==> config.mk <==
export PLATFORM = asap7
export DESIGN_NAME = cms_axis_unpacker
export DESIGN_NICKNAME = d
export VERILOG_FILES = /design/src/rtl/cms_pkg.sv /design/src/rtl/cms_stat_counter.sv /design/src/rtl/cms_axis_unpacker.sv
export SDC_FILE = /design/constraint.sdc
export NUM_CORES = 2
export LEC_CHECK = 0
export BUFFER_PORTS_ARGS = -buffer_cell BUFx2_ASAP7_75t_R
export CORE_UTILIZATION = 32
export CORNER = BC
export CTS_CLUSTER_SIZE = 20
export DETAILED_ROUTE_END_ITERATION = 8
export HOLD_SLACK_MARGIN = 5.0
export SLEW_MARGIN = 20
export SYNTH_ARGS = -nofsm -noshare
export SYNTH_HDL_FRONTEND = slang
export SYNTH_SLANG_ARGS = --single-unit
==> constraint.sdc <==
# times in ps, capacitances in fF
create_clock -name clk -period 4110 [get_ports clk]
set_clock_uncertainty 10 [all_clocks]
set_input_delay 0 -clock clk [delete_from_list [all_inputs] [get_ports clk]]
set_output_delay 0 -clock clk [all_outputs]
set_load 2 [all_outputs]
==> src/rtl/cms_pkg.sv <==
// Shared constants and types for the CMS AXI-Stream unpacker.
// Also holds the width-legality check used at elaboration.
package cms_pkg;

  localparam int AXI_DATA_WIDTH = 1024;
  localparam int XLEN           = 64;

  typedef enum logic {
    IDLE = 1'b0,
    SEND = 1'b1
  } cms_unpack_state_t;

  // The wide word must split into a whole number (at least two) of narrow beats.
  function automatic bit cms_widths_ok(input int in_w, input int out_w);
    return (out_w > 0) && (in_w % out_w == 0) && (in_w / out_w >= 2);
  endfunction

endpackage

==> src/rtl/cms_stat_counter.sv <==
// 64-bit statistics counter; clear takes priority over increment.
module cms_stat_counter
  import cms_pkg::*;
(
  input  logic            clk,
  input  logic            rst,
  input  logic            inc,
  input  logic            clear,
  output logic [XLEN-1:0] count
);

  logic [XLEN-1:0] r_count;

  always_ff @(posedge clk or posedge rst) begin
    if (rst) begin
      r_count <= '0;
    end else if (clear) begin
      r_count <= '0;
    end else if (inc) begin
      r_count <= r_count + 1'b1;
    end
  end

  assign count = r_count;

endmodule

==> src/rtl/cms_axis_unpacker.sv <==
// Serialises one wide AXI-Stream packet into RATIO narrow beats, lowest slice first,
// with tlast propagation, upstream back-pressure and packet/stall statistics.
module cms_axis_unpacker
  import cms_pkg::*;
#(
  parameter  int IN_WIDTH  = AXI_DATA_WIDTH,
  parameter  int OUT_WIDTH = XLEN,
  localparam int RATIO     = IN_WIDTH / OUT_WIDTH,
  localparam int BIW       = $clog2(RATIO)
) (
  input  logic                 clk,
  input  logic                 rst,
  input  logic                 S_AXIS_tvalid,
  output logic                 S_AXIS_tready,
  input  logic [IN_WIDTH-1:0]  S_AXIS_tdata,
  input  logic                 S_AXIS_tlast,
  output logic                 M_AXIS_tvalid,
  input  logic                 M_AXIS_tready,
  output logic [OUT_WIDTH-1:0] M_AXIS_tdata,
  output logic                 M_AXIS_tlast,
  input  logic                 clear_counters,
  output logic                 busy,
  output logic [BIW-1:0]       beat_index,
  output logic [63:0]          pkt_count,
  output logic [63:0]          stall_count
);

  localparam logic [BIW-1:0] LAST_BEAT = BIW'(RATIO - 1);

  if (!cms_widths_ok(IN_WIDTH, OUT_WIDTH)) begin : g_width_check
    $error("cms_axis_unpacker: IN_WIDTH must be a multiple (>=2x) of OUT_WIDTH");
  end

  cms_unpack_state_t     r_state;
  cms_unpack_state_t     w_state_next;
  logic [IN_WIDTH-1:0]   r_buf;
  logic                  r_last;
  logic [BIW-1:0]        r_beat;

  logic                  w_s_tready;
  logic                  w_m_tvalid;
  logic                  w_s_hs;
  logic                  w_m_hs;
  logic                  w_last_beat;
  logic [OUT_WIDTH-1:0]  w_slice [RATIO];

  genvar gi;
  generate
    for (gi = 0; gi < RATIO; gi++) begin : g_slice
      assign w_slice[gi] = r_buf[gi*OUT_WIDTH +: OUT_WIDTH];
    end
  endgenerate

  assign w_last_beat = (r_beat == LAST_BEAT);
  assign w_s_hs      = S_AXIS_tvalid && w_s_tready;
  assign w_m_hs      = w_m_tvalid && M_AXIS_tready;

  always_comb begin
    w_state_next = r_state;
    w_s_tready   = 1'b0;
    w_m_tvalid   = 1'b0;
    unique case (r_state)
      IDLE: begin
        w_s_tready = 1'b1;
        if (S_AXIS_tvalid) begin
          w_state_next = SEND;
        end
      end
      SEND: begin
        w_m_tvalid = 1'b1;
        // Accepting the next packet while the last beat leaves keeps the stream gap-free.
        w_s_tready = w_last_beat && M_AXIS_tready;
        if (M_AXIS_tready && w_last_beat && !S_AXIS_tvalid) begin
          w_state_next = IDLE;
        end
      end
    endcase
  end

  always_ff @(posedge clk or posedge rst) begin
    if (rst) begin
      r_state <= IDLE;
      r_buf   <= '0;
      r_last  <= 1'b0;
      r_beat  <= '0;
    end else begin
      r_state <= w_state_next;
      if (w_s_hs) begin
        r_buf  <= S_AXIS_tdata;
        r_last <= S_AXIS_tlast;
        r_beat <= '0;
      end else if (w_m_hs && !w_last_beat) begin
        r_beat <= r_beat + 1'b1;
      end
    end
  end

  assign S_AXIS_tready = w_s_tready;
  assign M_AXIS_tvalid = w_m_tvalid;
  assign M_AXIS_tdata  = w_slice[r_beat];
  assign M_AXIS_tlast  = (r_state == SEND) && r_last && w_last_beat;
  assign busy          = (r_state == SEND);
  assign beat_index    = r_beat;

  cms_stat_counter u_pkt_count (
    .clk   (clk),
    .rst   (rst),
    .inc   (w_s_hs),
    .clear (clear_counters),
    .count (pkt_count)
  );

  cms_stat_counter u_stall_count (
    .clk   (clk),
    .rst   (rst),
    .inc   (w_m_tvalid && !M_AXIS_tready),
    .clear (clear_counters),
    .count (stall_count)
  );

endmodule
Yosys cells after proc, flatten, opt, wreduce, memory -nomap -nowiden
Cells that the tools add are included.
{ "word_totals": {"register_bits": 1158, "output_inout_bits": 200, "elab_cells": 41} }
{ "op_classes": {"n_addsub": 3, "order_cmp": 1, "n_eq_ne": 1, "n_mux": 14, "bitwise_logic": 2, "n_reduce_logical": 14} }
{ "ops": {"columns": ["cell", "count"], "rows": [
  ["64-bit 2-to-1 mux", 6],
  ["64-bit binary-select mux with 4-bit select", 1],
  ["64-bit by 1-bit adder with 64-bit output (second input constant)", 2],
  ["1-bit logical AND", 8],
  ["4-bit 2-to-1 mux", 2],
  ["2-bit nonzero test", 3],
  ["5-bit greater-or-equal comparator (second input constant)", 1],
  ["4-bit inverter with 5-bit output", 1],
  ["4-bit by 1-bit adder with 4-bit output (second input constant)", 1],
  ["4-bit equality test (second input constant)", 1],
  ["1-bit case mux with 2 select lines", 2],
  ["1-bit logical NOT", 3],
  ["1-bit 2-to-1 mux", 3],
  ["1-bit inverter", 1]
]} }

Depth between registers and ports, before layout
{ "depth": {"ltp_word": 6, "mapped_depth": 10} }

Cells and area by module
A second synthesis with hierarchy kept.
{ "hier_totals": {"hier_cells": 5860, "hier_area_um2": 875.762} }
{ "modules_own_cells": {"columns": ["mod", "n_inst", "cells_per_inst", "area_each_um2", "seq_area_each_um2"], "rows": [
  ["cms_axis_unpacker", 1, 5072, 767.054, 390.452],
  ["cms_stat_counter", 2, 394, 54.354, 24.261]
]} }

Worst setup path before layout
OpenSTA, ideal clock, no wires.
{ "synth_path": {"path_type": "flip-flop to flip-flop", "start": "register u_pkt_count.r_count[5] (netlist: u_pkt_count.count[5])", "end": "register u_pkt_count.r_count[39] (netlist: u_pkt_count.count[39])", "setup_time_ps": 14.8, "arrival_ps": 266.3, "path_slack_ps": 3818.9, "stages_incl_launch_ff": 9, "synth_period_minus_slack_ps": 291.1, "path_cell_list": "DFFASRHQNx1 OR5x1 OR5x1 BUFx6f OR4x1 BUFx6f OR4x2 OAI21x1 OA211x2"} }
{ "synth_via": {"elab_chain_len": 3} }
{ "synth_rtl": {"columns": ["item", "line_no", "rtl"], "rows": [
  ["from (decl)", "cms_stat_counter.sv:12", "logic [XLEN-1:0] r_count;"],
  ["from (signal assigned)", "cms_stat_counter.sv:20", "r_count <= r_count + 1'b1;"],
  ["64-bit by 1-bit adder with 64-bit output", "cms_stat_counter.sv:20", null],
  ["64-bit 2-to-1 mux", "cms_stat_counter.sv:19", "end else if (inc) begin"],
  ["64-bit 2-to-1 mux", "cms_stat_counter.sv:17", "end else if (clear) begin"]
]} }
Every way passes these cells. The select of a mux whose other input is x is not followed.
A chain may end at the register's enable or synchronous reset.

Worst setup path in the final report
{ "layout_path": {"start": "register r_beat[3] (netlist: beat_index[3])", "end": "register r_buf[352]"} }
{ "layout_via": {"elab_chain_len": 4} }
{ "layout_rtl": {"columns": ["item", "line_no", "rtl"], "rows": [
  ["from (decl)", "cms_axis_unpacker.sv:38", "logic [BIW-1:0] r_beat;"],
  ["from (signal assigned)", "cms_axis_unpacker.sv:93", "r_beat <= r_beat + 1'b1;"],
  ["4-bit equality test", "cms_axis_unpacker.sv:54", "assign w_last_beat = (r_beat == LAST_BEAT);"],
  ["1-bit logical AND", "cms_axis_unpacker.sv:72", "w_s_tready = w_last_beat && M_AXIS_tready;"],
  ["1-bit case mux with 2 select lines", "cms_axis_unpacker.sv:62", "unique case (r_state)"],
  ["1-bit logical AND", "cms_axis_unpacker.sv:55", "assign w_s_hs = S_AXIS_tvalid && w_s_tready;"],
  ["to (signal assigned)", "cms_axis_unpacker.sv:89", "r_buf <= S_AXIS_tdata;"],
  ["to (decl)", "cms_axis_unpacker.sv:36", "logic [IN_WIDTH-1:0] r_buf;"]
]} }
Every way passes these cells.

==> metrics.md <==
| Metric | Value |
|---|---|
| Wire per inst | `around 2.6 um` |
| Fin nets | `13100` |
| Synthesis Warnings | `1` |
| Tot Pwr | `2.64 mW` |
| Final period utilization | `17.3%` |
| Grt ovf | `0` |
| Final instance area | `~1300 um2` |
| Final Wtd Congestion | `a little over 0.6` |
| Ys async rst share | `between 90% and 100%` |
| Die W | `roughly 54 um` |
| Setup Viol. Count Final | `0` |
| Synthesized cell area | `between 800 and 900 um2` |
| Clock Latency Late Sink | `83 ps` |
| Top_reg_cell synth | `DFFASRHQNx1` |
| CTS resizes | `0` |
| XOR/XNOR Fraction of Synth Area | `less than 1%` |
| Largest cells by area after synthesis | `DFFASRHQNx1 (50%), OA21x2 (13%), NAND2x1 (12%)` |
| Ant. Diodes | `0` |
| Placed inst area | `1010 um2` |
| CTS clk-pin slew, worst paths | `roughly 15 ps` |
| Vias per cell | `just under 7` |
| Fin cells | `12700` |
| Die area | `between 2000 and 3000 um2` |
| Pins Over Slew Limit | `between 150 and 200` |
| Place WS | `3483 ps` |
| DRT Pass-1 Iters | `4` |
| Adder-Cell Fraction of Synth Area | `0%` |
| Post-synth top cells | `NAND2x1 (1176), DFFASRHQNx1 (1158), OA21x2 (1096)` |
| Slew @ Worst Pin | `around 380 ps` |
| CP Capture Type | `flop` |
| Hold path cells | `5` |
| Compound-Gate Fraction of Synth Area | `between 20% and 30%` |
| Area grow syn2layout | `51.2%` |
| Routed Antenna Nets | `0` |
| Hold Crit Class | `input pin to flop` |
| Routed via count | `85100` |
| Leakage | `~740 nW` |
| Hold buffer count at cts | `1755` |
| Vias in the first global route | `68000` |
| Detail Placement HPWL | `around 22 mm` |
| Top-count cell post-synth | `NAND2x1` |
| Row count | `194` |
| WP data required | `4173 ps` |
| CTS sink cnt | `1158` |
| CTS tree | `done` |
| Pin count of the biggest net entering global routing | `around 130` |
| Slew headroom | `-20.3%` |
| Syn avg cell area | `between 0.1 and 0.15 um2` |
| #FFs+latches synth | `about 1200` |
| Synth cell types | `25` |
| Setup bufs post-CTS | `0` |
| Layout cell share with drive strength beyond 1 | `59.7%` |
| Synth area leader | `DFFASRHQNx1` |
| Failing checks | `negative hold slack, max-slew violations` |
| Max Cap Viol | `0` |
| PortBufs | `roughly 1200` |
| Setup TNS | `0 ps` |
| Status | `finished, violations left` |
| Seq. cell area | `439 um2` |
| Fin util | `between 40% and 50%` |
| CTS root buf | `BUFx16f` |
| Simple-Gate Fraction of Synth Area | `between 20% and 30%` |
| Drc violations | `0` |
| Tmin final | `710 ps` |
| Die Y | `between 50 and 60 um` |
| Crit path DAT | `a little under 800 ps` |
| GRT Total Usage | `12.0%` |
| Yosys top cell area share | `49.8%` |
| Gate Count Post-Synth | `between 6000 and 7000` |
| Seq/Total Area, Yosys | `between 40% and 50%` |
| Hold slack | `-47.6 ps` |
| Peak supply drop | `roughly 730 uV` |
| CTS H-Tree Depth | `3` |
| Startpoint types | `flop` |
| Max Freq | `1410 MHz` |
| IO Pins | `roughly 1200` |
| Largest fanout on the critical path | `~130` |
| Cell count after placement | `slightly below 9000` |
| PD cells | `approximately 2000 nW/um2` |
| First-pass GRT wire length | `roughly 43 mm` |
| Number of buffers created by CTS | `70` |
| Starting Density | `between 30% and 40%` |
| Area occupied by multi-input gates | `about 400 um2` |
| Worst-case reg-to-reg path depth | `10` |
| Final hold violation count | `900` |
| Filler instances | `roughly 13000` |
| DR iter-0 viols | `between 1500 and 2000` |
| Placeable core area | `about 2700 um2` |
| Main combinational cell family by area after synthesis | `compound AO/OA/AOI/OAI gates` |
| Final setup margin | `approximately 3400 ps` |
| Clock Tree Buf Depth | `3` |
| Unrepaired setup endpoints after global routing | `false` |
| Setup CP Type | `flop to flop` |
| Post-Route WL | `between 30 and 40 mm` |
area by class of cell:
cell class                 count  area share, %
multi-input combinational   4205           29.8
sequential                  1158           32.9
clock buffer                  91           2.44
clock inverter                10          0.117
inverter                     267          0.887
timing repair buffer        5179           28.8
tap                          584           1.28
tie                         1158           3.80
worst max-delay path: stages, from the launching register on:
cell and delay (ps):
DFFASRHQNx1 104, OR4x1 53, AO21x2 59, BUFx3 48, BUFx3 56, BUFx6f 48, BUFx3 90, OR2x2 37
BUFx2 14, OA21x2 11, BUFx2 13
flip-flops by register name (all words and copies together), names as in the netlist:
name                 cells
beat_index               4
u_stall_count.count     64
busy                     1
r_buf                 1024
r_last                   1
u_pkt_count.count       64
report_power, final:
group          total [mW]  internal, mW  switching (mW)
Combinational        1.42         0.826           0.595
Clock               0.400         0.238           0.162
Sequential          0.817         0.688           0.129
placed cells by master, fill, tap and decap left out, types with 11 or more instances in the layout:
cell,count
BUFx2,5106
NAND2x1,1176
DFFASRHQNx1,1158
TIEHIx1,1158
OA21x2,1096
AO21x1,714
AND2x2,490
INVx1,261
OR2x2,149
OA211x2,146
OR3x1,118
OAI21x1,113
BUFx24,62
AND3x1,57
OR4x1,56
BUFx3,41
XNOR2x2,38
BUFx6f,27
BUFx16f,25
OR5x1,20
NOR2x1,11
metal layers:
| metal | track usage (%) | part of all wire (%) | vias to the layer above | routed length (um) |
|---|---|---|---|---|
| M7 | 0 | 0 | - | 0 |
| M6 | 0 | 0.0091 | 0 | 3 |
| M5 | 4.08 | 5.0 | 12 | 1630 |
| M4 | 5.06 | 13 | 1118 | 4370 |
| M3 | 24.7 | 51 | 6600 | 16700 |
| M2 | 25.3 | 31 | 46500 | 10200 |
| M1 | - | - | 30900 | - |
logic make-up (layout without fill, tap and decap cells):
family          count (synthesis)  in the layout
flops                        1158           1158
other cells                     1           1158
simple gates                 2081           2081
buf+inv                       736           5547
xor+xnor                       43             43
compound gates               2081           2081
worst paths after layout:
kind	startpoint	to	slack (ps)
hold / removal	S_AXIS_tdata[881]	r_buf[881]$_DFFE_PP0P_	-48
min in group asynchronous	rst	u_pkt_count.count[38]$_DFFE_PP0P_	13
setup reg to reg	beat_index[3]$_DFFE_PP0P_	r_buf[352]$_DFFE_PP0P_	3400
setup / recovery	beat_index[3]$_DFFE_PP0P_	r_buf[352]$_DFFE_PP0P_	3400
hold reg to reg	u_stall_count.count[59]$_DFFE_PP0P_	u_stall_count.count[59]$_DFFE_PP0P_	35
max in group asynchronous	rst	r_buf[606]$_DFFE_PP0P_	3686
Note: power is estimated with default switching activity, not from simulation.
